### config.mk
export PLATFORM = asap7
export DESIGN_NAME = if_fetch_unit
export DESIGN_NICKNAME = d
export VERILOG_FILES = /design/src/rtl/if_fetch_unit_pkg.sv /design/src/rtl/if_fetch_unit_fetch_fifo.sv /design/src/rtl/if_fetch_unit.sv
export SDC_FILE = /design/constraint.sdc
export NUM_CORES = 1
export LEC_CHECK = 0
export BUFFER_PORTS_ARGS = -buffer_cell BUFx2_ASAP7_75t_R
export CAP_MARGIN = 25
export CORE_MARGIN = 0.75
export CORE_UTILIZATION = 60
export CORNER = TC
export CTS_CLUSTER_DIAMETER = 40
export DETAILED_ROUTE_END_ITERATION = 16
export GPL_ROUTABILITY_DRIVEN = 0
export PLACE_DENSITY = 0.84
export REMOVE_ABC_BUFFERS = 1
export SLEW_MARGIN = 30
export SYNTH_ARGS = -nofsm -noshare
export SYNTH_HDL_FRONTEND = slang
export SYNTH_SLANG_ARGS = --single-unit
### constraint.sdc
# times in ps, capacitances in fF
create_clock -name clk -period 590 [get_ports clk]
set_input_delay 147.5 -clock clk [delete_from_list [all_inputs] [get_ports clk]]
set_output_delay 147.5 -clock clk [all_outputs]
set_load 0.5 [all_outputs]
### src/rtl/if_fetch_unit_pkg.sv
// Shared constants for the instruction fetch stage.
//   ADDRESS_LEN : default address/instruction width
//   NOP_INSTR   : instruction word presented to ID when no real instruction is held
//   PC_STEP     : byte distance between consecutive instructions
package if_fetch_unit_pkg;

    localparam int unsigned ADDRESS_LEN = 32;
    localparam logic [31:0] NOP_INSTR   = 32'h0000_0000;
    localparam int unsigned PC_STEP     = 4;

endpackage

### src/rtl/if_fetch_unit_fetch_fifo.sv
// In-order fetch queue with synchronous flush.
//   clk, rst   : clock, synchronous active-high reset
//   push       : write push_data at the tail
//   push_data  : entry to store
//   pop        : drop the head entry (caller guarantees non-empty)
//   flush      : discard all entries (wins over push/pop)
//   count      : number of valid entries
//   head       : oldest entry, meaningful when count != 0
module fetch_fifo #(
    parameter int unsigned WIDTH = 64,
    parameter int unsigned DEPTH = 2
) (
    input  logic                       clk,
    input  logic                       rst,
    input  logic                       push,
    input  logic [WIDTH-1:0]           push_data,
    input  logic                       pop,
    input  logic                       flush,
    output logic [$clog2(DEPTH+1)-1:0] count,
    output logic [WIDTH-1:0]           head
);

    localparam int unsigned PTR_W = $clog2(DEPTH);
    localparam int unsigned CNT_W = $clog2(DEPTH + 1);

    logic [WIDTH-1:0] mem_q [DEPTH];
    logic [PTR_W-1:0] wr_ptr_q, wr_ptr_d;
    logic [PTR_W-1:0] rd_ptr_q, rd_ptr_d;
    logic [CNT_W-1:0] count_q, count_d;

    // Pointer and occupancy update; DEPTH is a power of two so pointers wrap naturally.
    always_comb begin
        wr_ptr_d = wr_ptr_q;
        rd_ptr_d = rd_ptr_q;
        count_d  = count_q;
        if (flush) begin
            wr_ptr_d = '0;
            rd_ptr_d = '0;
            count_d  = '0;
        end else begin
            if (push) wr_ptr_d = wr_ptr_q + PTR_W'(1);
            if (pop)  rd_ptr_d = rd_ptr_q + PTR_W'(1);
            count_d = count_q + CNT_W'(push) - CNT_W'(pop);
        end
    end

    always_ff @(posedge clk) begin
        if (rst) begin
            wr_ptr_q <= '0;
            rd_ptr_q <= '0;
            count_q  <= '0;
        end else begin
            wr_ptr_q <= wr_ptr_d;
            rd_ptr_q <= rd_ptr_d;
            count_q  <= count_d;
        end
    end

    // Storage needs no reset; only entries below count are ever read.
    always_ff @(posedge clk) begin
        if (push && !flush) mem_q[wr_ptr_q] <= push_data;
    end

    // Upstream reserves a slot per request, so a push into a full queue is a design bug.
    always_ff @(posedge clk) begin
        if (!rst && !flush) assert (!(push && !pop && (count_q == CNT_W'(DEPTH))));
    end

    assign count = count_q;
    assign head  = mem_q[rd_ptr_q];

endmodule

### src/rtl/if_fetch_unit.sv
// Instruction fetch stage and IF/ID pipeline register.
//   clk, rst        : clock, synchronous active-high reset
//   freeze          : ID stall, IF/ID register holds
//   branch_taken    : EXE redirect; flushes queue and IF/ID, drops in-flight words
//   branch_addr     : redirect target (word aligned)
//   imem_req/addr   : fetch request and its address (addr = fetch PC)
//   imem_gnt        : request accepted this cycle
//   imem_rvalid/rdata : in-order instruction return
//   id_valid/pc/instruction : IF/ID register (pc is instruction address + 4)
module if_fetch_unit
    import if_fetch_unit_pkg::*;
#(
    parameter int unsigned      ADDR_W          = ADDRESS_LEN,
    parameter int unsigned      QUEUE_DEPTH     = 2,
    parameter int unsigned      MAX_OUTSTANDING = 2,
    parameter logic [ADDR_W-1:0] RESET_PC       = '0
) (
    input  logic              clk,
    input  logic              rst,
    input  logic              freeze,
    input  logic              branch_taken,
    input  logic [ADDR_W-1:0] branch_addr,
    output logic              imem_req,
    output logic [ADDR_W-1:0] imem_addr,
    input  logic              imem_gnt,
    input  logic              imem_rvalid,
    input  logic [ADDR_W-1:0] imem_rdata,
    output logic              id_valid,
    output logic [ADDR_W-1:0] id_pc,
    output logic [ADDR_W-1:0] id_instruction
);

    localparam int unsigned CNT_W = $clog2(QUEUE_DEPTH + 1);
    localparam int unsigned OUT_W = $clog2(MAX_OUTSTANDING + 1);
    localparam int unsigned SUM_W = $clog2(QUEUE_DEPTH + MAX_OUTSTANDING + 1);
    localparam logic [ADDR_W-1:0] STEP = ADDR_W'(PC_STEP);
    localparam logic [ADDR_W-1:0] NOP  = ADDR_W'(NOP_INSTR);

    logic [ADDR_W-1:0] fetch_pc_q, fetch_pc_d;
    logic [ADDR_W-1:0] resp_pc_q, resp_pc_d;
    logic [OUT_W-1:0]  out_cnt_q, out_cnt_d;
    logic [OUT_W-1:0]  drop_cnt_q, drop_cnt_d;
    logic              id_valid_q, id_valid_d;
    logic [ADDR_W-1:0] id_pc_q, id_pc_d;
    logic [ADDR_W-1:0] id_instr_q, id_instr_d;

    logic [CNT_W-1:0]    q_count;
    logic [2*ADDR_W-1:0] q_head;
    logic [SUM_W-1:0]    used_c;
    logic                pop_c, req_c, hs_c, push_c;

    // Queue pop and request gating. A head popped this cycle frees its slot for
    // a new request, which is what sustains one instruction per cycle.
    always_comb begin
        pop_c  = !rst && !branch_taken && !freeze && (q_count != '0);
        used_c = SUM_W'(q_count) + SUM_W'(out_cnt_q) - SUM_W'(pop_c);
        req_c  = !rst && !branch_taken
                 && (used_c < SUM_W'(QUEUE_DEPTH))
                 && (out_cnt_q < OUT_W'(MAX_OUTSTANDING));
        hs_c   = req_c && imem_gnt;
        push_c = !rst && imem_rvalid && !branch_taken && (drop_cnt_q == '0);
    end

    fetch_fifo #(
        .WIDTH (2 * ADDR_W),
        .DEPTH (QUEUE_DEPTH)
    ) u_fetch_fifo (
        .clk       (clk),
        .rst       (rst),
        .push      (push_c),
        .push_data ({resp_pc_q + STEP, imem_rdata}),
        .pop       (pop_c),
        .flush     (branch_taken),
        .count     (q_count),
        .head      (q_head)
    );

    // Fetch PC, in-flight bookkeeping and IF/ID register next state.
    always_comb begin
        fetch_pc_d = fetch_pc_q;
        resp_pc_d  = resp_pc_q;
        drop_cnt_d = drop_cnt_q;
        id_valid_d = id_valid_q;
        id_pc_d    = id_pc_q;
        id_instr_d = id_instr_q;
        out_cnt_d  = out_cnt_q + OUT_W'(hs_c) - OUT_W'(imem_rvalid);

        if (hs_c) fetch_pc_d = fetch_pc_q + STEP;

        // resp_pc tracks the address of the next non-discarded response.
        if (imem_rvalid) begin
            if (drop_cnt_q != '0)   drop_cnt_d = drop_cnt_q - OUT_W'(1);
            else if (!branch_taken) resp_pc_d  = resp_pc_q + STEP;
        end

        if (branch_taken) begin
            // Everything still in flight after this cycle belongs to the old path.
            fetch_pc_d = branch_addr;
            resp_pc_d  = branch_addr;
            drop_cnt_d = out_cnt_d;
            id_valid_d = 1'b0;
            id_pc_d    = '0;
            id_instr_d = NOP;
        end else if (freeze) begin
            id_valid_d = id_valid_q;
        end else if (q_count != '0) begin
            id_valid_d = 1'b1;
            id_pc_d    = q_head[2*ADDR_W-1:ADDR_W];
            id_instr_d = q_head[ADDR_W-1:0];
        end else begin
            id_valid_d = 1'b0;
            id_pc_d    = '0;
            id_instr_d = NOP;
        end
    end

    always_ff @(posedge clk) begin
        if (rst) begin
            fetch_pc_q <= RESET_PC;
            resp_pc_q  <= RESET_PC;
            out_cnt_q  <= '0;
            drop_cnt_q <= '0;
            id_valid_q <= 1'b0;
            id_pc_q    <= '0;
            id_instr_q <= NOP;
        end else begin
            fetch_pc_q <= fetch_pc_d;
            resp_pc_q  <= resp_pc_d;
            out_cnt_q  <= out_cnt_d;
            drop_cnt_q <= drop_cnt_d;
            id_valid_q <= id_valid_d;
            id_pc_q    <= id_pc_d;
            id_instr_q <= id_instr_d;
        end
    end

    assign imem_req       = req_c;
    assign imem_addr      = fetch_pc_q;
    assign id_valid       = id_valid_q;
    assign id_pc          = id_pc_q;
    assign id_instruction = id_instr_q;

endmodule

Yosys cells after proc, flatten, opt, wreduce, memory -nomap -nowiden. Memory sizes are Yosys's and may differ from the RTL's. A register that Yosys moved wholly into a read port is not among the register bits. Cells that the tools add are included. W data, S select, Z words.

Register bits after elaboration: 137. RAM bits: 128. Input port bits: 70. Memories: 1.

Add/subtract/negate cells: 11. Magnitude comparators: 2. Equality and inequality tests: 1. Multiplexer cells: 15. Reductions and logical operators: 22.

Memories: u_fetch_fifo.mem_q (depth 2, bits a word 64, rd ports 1, clocked after memory_dff 1, wr ports 1, RTL line if_fetch_unit_fetch_fifo.sv:26) `logic [WIDTH-1:0] mem_q [DEPTH];`.

Operators with widths (number): $mux W32 (7); $add A32 B3 Y32 const B (2); $logic_and A1 B1 Y1 (10); $reduce_bool A2 Y1 (5); $mux W2 (3); $mux W1 (5); $add A2 B1 Y2 (2); $reduce_and A2 Y1 (2); $sub A2 B1 Y2 (2); $add A2 B2 Y3 (1); $logic_not A1 Y1 (3); $lt A3 B2 Y1 const B (1); $sub A3 B1 Y3 (1); $add A1 B1 Y1 const B (2); $logic_not A2 Y1 (1); $lt A2 B2 Y1 const B (1); $ne A2 B2 Y1 const B (1); $reduce_or A2 Y1 (1); $sub A2 B1 Y2 const B (1).

Longest topological paths before layout. Gate-level depths: netlist of run 1.

Word-level depth: 12. Gate-level depth with buffers: 9.

Hierarchy. A second synthesis of run 1 with hierarchy kept.

Cells, all modules: 1389. Area total of the unflattened synthesis: 179.392 µm².

By module, submodules not included: if_fetch_unit (times used 1, cells an instance 744, area an instance 95.003 µm²); fetch_fifo (times used 1, cells an instance 645, area an instance 84.389 µm²).

Least setup slack after synthesis of run 1. OpenSTA, ideal clock, no wires.

Path kind: input to register. From: input port imem_rvalid. To: memory u_fetch_fifo.mem_q[1][20]. Library setup time: 20.0 ps. Arrival: 406.1 ps. Required time: 570.0 ps. Setup slack: 163.8 ps. Stages: 8. Path buffers: 4. Cell sequence: BUFx2 > AND3x1 > BUFx2 > NAND2x1 > NOR2x1 > BUFx2 > BUFx2 > AO21x1.

Longest elaborated chain between the ends: 6.

Ends and longest elaborated chain: start: declaration (RTL line if_fetch_unit.sv:26) `input logic imem_rvalid,`; $logic_and A1 B1 Y1 (3 in a row) (RTL line if_fetch_unit.sv:61) `push_c = !rst && imem_rvalid && !branch_taken && (drop_cnt_q == '0);`; $logic_and A1 B1 Y1 (RTL line if_fetch_unit_fetch_fifo.sv:61) `if (push && !flush) mem_q[wr_ptr_q] <= push_data;`; $mux W1 (RTL line if_fetch_unit_fetch_fifo.sv:61); $mux W1 (not written as such) (RTL line if_fetch_unit_fetch_fifo.sv:61); end: declaration (RTL line if_fetch_unit_fetch_fifo.sv:26).

Every way passes these cells.

Worst setup path in the final report of run 1.
From: input port rst. To: output port imem_req.

Longest elaborated chain between the ends: 8.

Ends and longest elaborated chain: start: declaration (RTL line if_fetch_unit.sv:19) `input logic rst,`; $logic_not A1 Y1 *; $logic_and A1 B1 Y1 *; $logic_and A1 B1 Y1 (2 in a row) (RTL line if_fetch_unit.sv:55) `pop_c = !rst && !branch_taken && !freeze && (q_count != '0);`; $sub A3 B1 Y3 (RTL line if_fetch_unit.sv:56) `used_c = SUM_W'(q_count) + SUM_W'(out_cnt_q) - SUM_W'(pop_c);`; $lt A3 B2 Y1 (RTL line if_fetch_unit.sv:58) `&& (used_c < SUM_W'(QUEUE_DEPTH))`; $logic_and A1 B1 Y1 * (RTL line if_fetch_unit.sv:58); $logic_and A1 B1 Y1 * (RTL line if_fetch_unit.sv:59) `&& (out_cnt_q < OUT_W'(MAX_OUTSTANDING));`; end: declaration (RTL line if_fetch_unit.sv:23) `output logic imem_req,`.

Mark *: on every way between the ends. The rest lies on a longest branch, timed or not.

==> results.sh, run 1 <==
export IMPL_run_status="completed"
export IMPL_ioPinCount=168
export IMPL_grt_pass1_wl_um=5070
export IMPL_ys_seq_elements=264
export IMPL_grt_max_degree=118
export IMPL_finish_utilization_pct=66.8
export IMPL_cts_resized=0
export IMPL_vias=11668
export IMPL_yosysTopAreaCell="DFFHQNx1"
export IMPL_clock_tree_root_cell="BUFx4"
export IMPL_cp_start_kind="primary input"
export IMPL_nNetsFinal=1507
export IMPL_wl_m4_um=367
export IMPL_tightest_slew_ps=209
export IMPL_drv_cap=0
export IMPL_dieWidth_um=18.6
export IMPL_instances_no_fill=1583
export IMPL_start_util_pct=60.5
export IMPL_wirelength_um=3160
export IMPL_async_flop_share_pct=0
export IMPL_grt_ovfl_total=0
export IMPL_num_fill_cells=1489
export IMPL_power_ir_vdd_worst_mv=2.91
export IMPL_core_um2=290
export IMPL_postRouteAntennaNets=0
export IMPL_dp_hpwl_um=2090
export IMPL_fp_dieArea_um2=346
export IMPL_routedWlPerCell_um=2.00
export IMPL_yosysMostFrequentCell="DFFHQNx1"
export IMPL_max_stage_delay_ps=55
export IMPL_clk_path_buf_depth=3
export IMPL_syn_to_final_growth_pct=10.5
export IMPL_max_clock_freq_mhz=2110
export IMPL_cellPowerDensity_nw_per_um2=7110
export IMPL_finalSetupViolations=0
export IMPL_required_ps=443
export IMPL_cellLeakagePower_uw=0.167
export IMPL_cp_end_kind="primary output"
export IMPL_period_minus_slack_ps=474
export IMPL_syn_instance_count=1319
export IMPL_antenna_cells=0
export IMPL_placed_cell_area_um2=186
export IMPL_yosysTopAreaCellShare_pct=43.9
export IMPL_route_detailed_drc=0
export IMPL_worstSetupPathType="primary input to primary output"
export IMPL_hp_class="flip-flop to flip-flop"
export IMPL_syn_area_um2=176
export IMPL_slew_limit_headroom_pct=34.6
export IMPL_cts_tree="built"
export IMPL_stdcell_area_um2=194
export IMPL_syn_avg_cell_area_um2=0.133
export IMPL_viasPerCell=7.37
export IMPL_startpoint="rst"
export IMPL_clock_sinks=264
export IMPL_seq_area_frac_synth_pct=43.9
export IMPL_die_h_um=18.6
export IMPL_cp_max_fo=15
export IMPL_cp_arrival_ps=326
export IMPL_hold_start="id_pc[10]"
export IMPL_yosys_top_cells_area="DFFHQNx1 44%, AO21x1 8.7%, NOR2x1 6.1%"
export IMPL_synth_warnings=1
export IMPL_rsz0062_at_grt="no"
export IMPL_cts_buffers=30
export IMPL_fp_row_count=63
export IMPL_rr_startpoint="resp_pc_q[2]"
export IMPL_post_cts_setup_buffers=0
export IMPL_clk_pin_slew_ps=16
export IMPL_firstDrtPassIters=4
export IMPL_port_buffers=167
export IMPL_drive_gt1_share_pct=32.7
export IMPL_synth_common_cells="264 x DFFHQNx1, 174 x AO21x1, 122 x NOR2x1, 113 x INVx1, 102 x AND2x2"
export IMPL_grt_util_all_layers_pct=10.9
export IMPL_finalHoldViolations=0
export IMPL_synth_ff_type="DFFHQNx1"
export IMPL_cp_cell_sequence="BUFx2 -> OR4x1 -> AO221x1 -> AND3x1 -> BUFx2"
export IMPL_slew_viol_final=0
export IMPL_grt_pass1_vias=10805
export IMPL_critPathMostFrequentCell="BUFx2"
export IMPL_dp_cells=1529
export IMPL_route_m3_wl_um=1470
export IMPL_clock_skew_ps=9.54
export IMPL_ys_types=34
export IMPL_holdBufCountCts=0
export IMPL_wl_m2_um=1240
export IMPL_clock_latency_ps=103
export IMPL_h_tree_depth=1
export IMPL_min_period_over_period_pct=80.3
export IMPL_drt_initial_drc_count=205
export IMPL_slowest_stage="OR4x1"
## kinds of logic (layout without fill, tap and decap cells)
family	Yosys count	in the layout	share of synthesized area, %
buffers and inverters	209	347	6.88
XOR/XNOR	41	41	3.75
flip-flops	264	264	43.9
AND/OR/NAND/NOR	399	399	20.4
AO/OA/AOI/OAI	406	406	25.1
## per-layer routing
layer	share of wire, %	GRT usage, %
M7	0	0
M6	0	0
M5	2.4	1.84
M4	12	3.00
M3	47	21.7
M2	39	26.6
## stage by stage
stage	hold slack (ps)	total power, uW	setup WS [ps]	setup TNS, ps
floorplan	50.7	944	-138	-8499
global placement	51.8	980	57.3	0
detailed placement	52.3	984	54.2	0
CTS	52.3	1380	117	0
global route	53.3	1420	113	0
finish	52.1	1380	116	0
## report_power, final
group | switching [uW] | total, uW | internal (uW)
sequential | 51.1 | 696 | 645
clock | 178 | 411 | 233
combinational | 106 | 272 | 166
total | 336 | 1380 | 1040
## layout by cell type, fill, tap and decap left out, types with 27 or more instances in the layout
cell type,count
BUFx8,28
XNOR2x2,27
BUFx2,181
AND2x2,102
OA21x2,69
AO21x1,174
NAND2x1,73
OAI22x1,67
INVx1,112
DFFHQNx1,263
NOR2x1,122
OR3x1,39
## path summary, 6_finish.rpt
path	end	slack, ps	cells past startpoint
worst max register to register	resp_pc_q[22]	191	6
worst max-delay path	imem_req	116	5
worst min-delay path	id_pc[10]	52	1
worst min register to register	id_pc[10]	52	1
## worst max-delay path, delay by kind of cell
family,cells,cell delay [ps]
and+or+nand+nor,2,75
buffers and inverters,2,60
AOI/OAI and AO/OA,1,37
## cell type report
| cell class | instances | area [um2] | area share, % |
|---|---|---|---|
| Inverter | 113 | 4.97 | 2.56 |
| Timing Repair Buffer | 182 | 14.4 | 7.40 |
| Clock buffer | 52 | 7.48 | 3.86 |
| Multi-Input combinational cell | 846 | 86.5 | 44.6 |
| Tap cell | 126 | 3.67 | 1.89 |
| Sequential cell | 264 | 77.0 | 39.7 |
## flip-flops by register name, indices dropped and copies added, names as in the netlist, named ones only
signal and flops:
u_fetch_fifo.rd_ptr_q 1, id_valid 1, u_fetch_fifo.count 2, drop_cnt_q 2, id_instruction 32, resp_pc_q 31
out_cnt_q 2, u_fetch_fifo.wr_ptr_q 1, imem_addr 31, id_pc 32, u_fetch_fifo.mem_q 128
Note: power is estimated with default switching activity, not from simulation.
==> run 2: changes to the inputs <==
--- a/config.mk
+++ b/config.mk
@@ -5,15 +5,16 @@
 export SDC_FILE = /design/constraint.sdc
 export NUM_CORES = 1
 export LEC_CHECK = 0
+export ABC_AREA = 1
 export BUFFER_PORTS_ARGS = -buffer_cell BUFx2_ASAP7_75t_R
 export CAP_MARGIN = 25
 export CORE_MARGIN = 0.75
-export CORE_UTILIZATION = 60
+export CORE_UTILIZATION = 53
 export CORNER = TC
 export CTS_CLUSTER_DIAMETER = 40
 export DETAILED_ROUTE_END_ITERATION = 16
 export GPL_ROUTABILITY_DRIVEN = 0
-export PLACE_DENSITY = 0.84
+export PLACE_DENSITY = 0.79
 export REMOVE_ABC_BUFFERS = 1
 export SLEW_MARGIN = 30
 export SYNTH_ARGS = -nofsm -noshare
==> constraint.sdc (replaced) <==
# times in ps, capacitances in fF
create_clock -name clk -period 430 [get_ports clk]
set_input_delay 107.5 -clock clk [delete_from_list [all_inputs] [get_ports clk]]
set_output_delay 107.5 -clock clk [all_outputs]
set_load 0.5 [all_outputs]
==> run 2 against run 1 <==
Power up 32%; sequential share of layout area down 1.4 points; setup slack worse by 97 ps; clock-buffer cell count unchanged; via count up 6.8%; critical path type is now flip-flop to primary output; largest cell class unchanged; largest power group unchanged.
==> results.sh, run 2 <==
export IMPL_run_status="completed"
export IMPL_route_detailed_drc=0
export IMPL_finalHoldViolations=0
export IMPL_cp_end_kind="primary output"
export IMPL_fp_row_count=67
export IMPL_period_minus_slack_ps=411
export IMPL_ys_types=33
export IMPL_largest_register="u_fetch_fifo.mem_q"
export IMPL_slew_limit_headroom_pct=34.3
export IMPL_dp_hpwl_um=2430
export IMPL_intPower_uw=1360
export IMPL_holdBufCountCts=0
export IMPL_yosysTopAreaCellShare_pct=42.9
export IMPL_critPathBufInv=3
export IMPL_finalPower_uw=1820
export IMPL_die_h_um=19.9
export IMPL_rsz0062_at_grt="no"
export IMPL_worstSetupPathType="flip-flop to primary output"
export IMPL_p_sw_uw=457
export IMPL_synth_ff_type="DFFHQNx1"
export IMPL_synth_xor_area_share_pct=3.13
export IMPL_tightest_slew_ps=210
export IMPL_tns_ps=0
export IMPL_cp_cell_sequence="AOI21x1 -> BUFx3 -> AOI21x1 -> INVx1 -> AOI21x1 -> NOR2x1 -> BUFx2"
export IMPL_syn_to_final_growth_pct=12.0
export IMPL_dieWidth_um=19.9
export IMPL_cts_buffers=30
export IMPL_grt_ovfl_total=0
export IMPL_p_clk_share_pct=31.0
export IMPL_cts_tree="built"
export IMPL_cp_max_fo=5
export IMPL_max_clock_freq_mhz=2430
export IMPL_cp_arrival_ps=304
export IMPL_min_period_over_period_pct=95.7
export IMPL_combinationalPowerShare_pct=17.7
export IMPL_postRouteAntennaNets=0
export IMPL_clock_skew_ps=9.55
export IMPL_clk_path_buf_depth=3
export IMPL_swShare_pct=25.1
export IMPL_synth_adder_area_share_pct=0
export IMPL_syn_area_um2=179
export IMPL_clock_sinks=264
export IMPL_async_flop_share_pct=0
export IMPL_clk_pin_slew_ps=17
export IMPL_synth_common_cells="264 x DFFHQNx1, 217 x INVx1, 210 x NOR2x1, 208 x AO21x1, 80 x BUFx2"
export IMPL_instances_no_fill=1738
export IMPL_firstDrtPassIters=3
export IMPL_clock_latency_ps=103
export IMPL_required_ps=323
export IMPL_hp_class="primary input to flip-flop"
export IMPL_yosysMostFrequentCell="DFFHQNx1"
export IMPL_start_util_pct=54.0
export IMPL_cp_start_kind="flip-flop"
export IMPL_ys_seq_elements=264
export IMPL_cellLeakagePower_uw=0.179
export IMPL_yosys_area_share_simple_pct=20.8
export IMPL_power_ir_vdd_worst_mv=2.90
export IMPL_core_um2=332
export IMPL_mostFrequentLayoutCell="DFFHQNx1"
export IMPL_synth_warnings=1
export IMPL_viasPerCell=7.17
export IMPL_grt_util_all_layers_pct=10.5
export IMPL_cellPowerDensity_nw_per_um2=9040
export IMPL_critPathMostFrequentCell="AOI21x1"
export IMPL_wl_m2_um=1340
export IMPL_yosys_top_cells_area="DFFHQNx1 43%, NOR2x1 10%, AO21x1 10%"
export IMPL_final_cell_mix="262 x DFFHQNx1, 217 x INVx1, 210 x NOR2x1"
export IMPL_grt_pass1_wl_um=5530
export IMPL_route_m3_wl_um=1620
export IMPL_h_tree_depth=1
export IMPL_dp_cells=1680
export IMPL_nNetsFinal=1654
export IMPL_synth_compound_area_share_pct=24.2
export IMPL_synth_comb_area_leader="compound AO/OA/AOI/OAI gates"
export IMPL_largest_register_ffs=128
export IMPL_drt_initial_drc_count=390
export IMPL_max_stage_delay_ps=65
export IMPL_drv_cap=0
export IMPL_ioPinCount=168
export IMPL_drive_gt1_share_pct=25.0
export IMPL_vias=12459
export IMPL_slowest_stage="DFFHQNx2"
export IMPL_wirelength_um=3470
export IMPL_wl_m4_um=406
export IMPL_finalSetupViolations=0
export IMPL_syn_avg_cell_area_um2=0.125
export IMPL_num_fill_cells=1759
export IMPL_grt_pass1_vias=11390
export IMPL_seq_area_frac_synth_pct=42.9
export IMPL_seqPwrFrac_pct=51.3
export IMPL_slew_viol_final=0
export IMPL_yosysTopAreaCell="DFFHQNx1"
export IMPL_syn_instance_count=1438
export IMPL_routedWlPerCell_um=2.00
export IMPL_clock_tree_root_cell="BUFx4"
export IMPL_fp_dieArea_um2=396
export IMPL_grt_max_degree=92
export IMPL_antenna_cells=0
export IMPL_fin_hold_ws_ps=25.5
export IMPL_cp_top_family="buffers and inverters"
export IMPL_port_buffers=167
==> run 2: cell types whose count changed in the layout (fill, tap and decap cells not counted), moves of 15 or more <==
cell	change
AOI21x1	+32
XNOR2x2	-23
AO32x1	+55
OR4x1	-19
OR3x1	-28
AND3x1	+22
OA21x2	-16
OAI22x1	-63
AND2x2	-56
AO21x1	+34
XOR2x2	+18
INVx1	+105
BUFx3	+15
NOR2x1	+88
==> run 2: kinds of logic after synthesis <==
group,Yosys count
DFF,264
xor gates and xnor gates,35
and+or+nand+nor,405
buffers and inverters,306
AOI/OAI and AO/OA,428
==> run 2: path summary, 6_finish.rpt <==
kind	startpoint	to	slack, ps	cells past startpoint
max	u_fetch_fifo.count[0]	imem_req	19	7
min	branch_addr[1]	imem_addr[1]	25	2
max reg2reg	resp_pc_q[2]	resp_pc_q[29]	71	9
min reg2reg	u_fetch_fifo.mem_q[0][59]	u_fetch_fifo.mem_q[0][59]	52	1
==> run 2: layout make-up <==
type | count | area [um2] | area share, %
clock buffer | 52 | 7.39 | 3.68
sequential | 264 | 77.0 | 38.3
timing repair buffer | 200 | 16.6 | 8.28
tap | 134 | 3.91 | 1.94
inverter | 220 | 9.68 | 4.82
multi-input combinational | 868 | 86.3 | 43.0
==> run 2: per-stage QoR <==
| step | instance area [um2] | worst slack [ps] | utilization (%) |
|---|---|---|---|
| 2_1_floorplan | 173 | -490 | - |
| 3_3_place_gp | 192 | 40.2 | 57.9 |
| 3_5_place_dp | 192 | 28.9 | 57.9 |
| 4_1_cts | 200 | 8.80 | 60.2 |
| 5_1_grt | 201 | 1.42 | 60.5 |
| 6_report | 201 | 18.7 | 60.5 |
==> run 2: layer usage <==
layer | GRT usage (%) | part of all wire [%] | up-vias
M5 | 1.96 | 3.1 | 0
M6 | 0 | 0 | 0
M7 | 0 | 0 | -
M3 | 20.9 | 47 | 763
M4 | 2.60 | 12 | 119
M2 | 25.9 | 39 | 6592
M1 | - | - | 4985
==> run 2: power groups by stage <==
stage	Clock [uW]	Combinational [uW]	Sequential (uW)
finish	562	322	932
global route	591	340	936
CTS	568	322	932
global placement	0	316	955
floorplan	0	268	950
detailed placement	0	320	955
==> run 2: what timing repair did <==
action                                  CTS  global route
pin swaps                                 0             1
setup buffers                             1             3
gates resized for setup                   1             0
endpoints found under the setup margin    1             1
==> run 2: worst register-to-register path, stage by stage, from the launching register on <==
cell      delay [ps]
DFFHQNx1          70
NOR2x1            27
NAND2x1           27
NOR2x2            25
NAND3x2           33
NOR2x2            40
NAND3x2           35
OR2x2             33
XOR2x2            35
OAI21x1           14
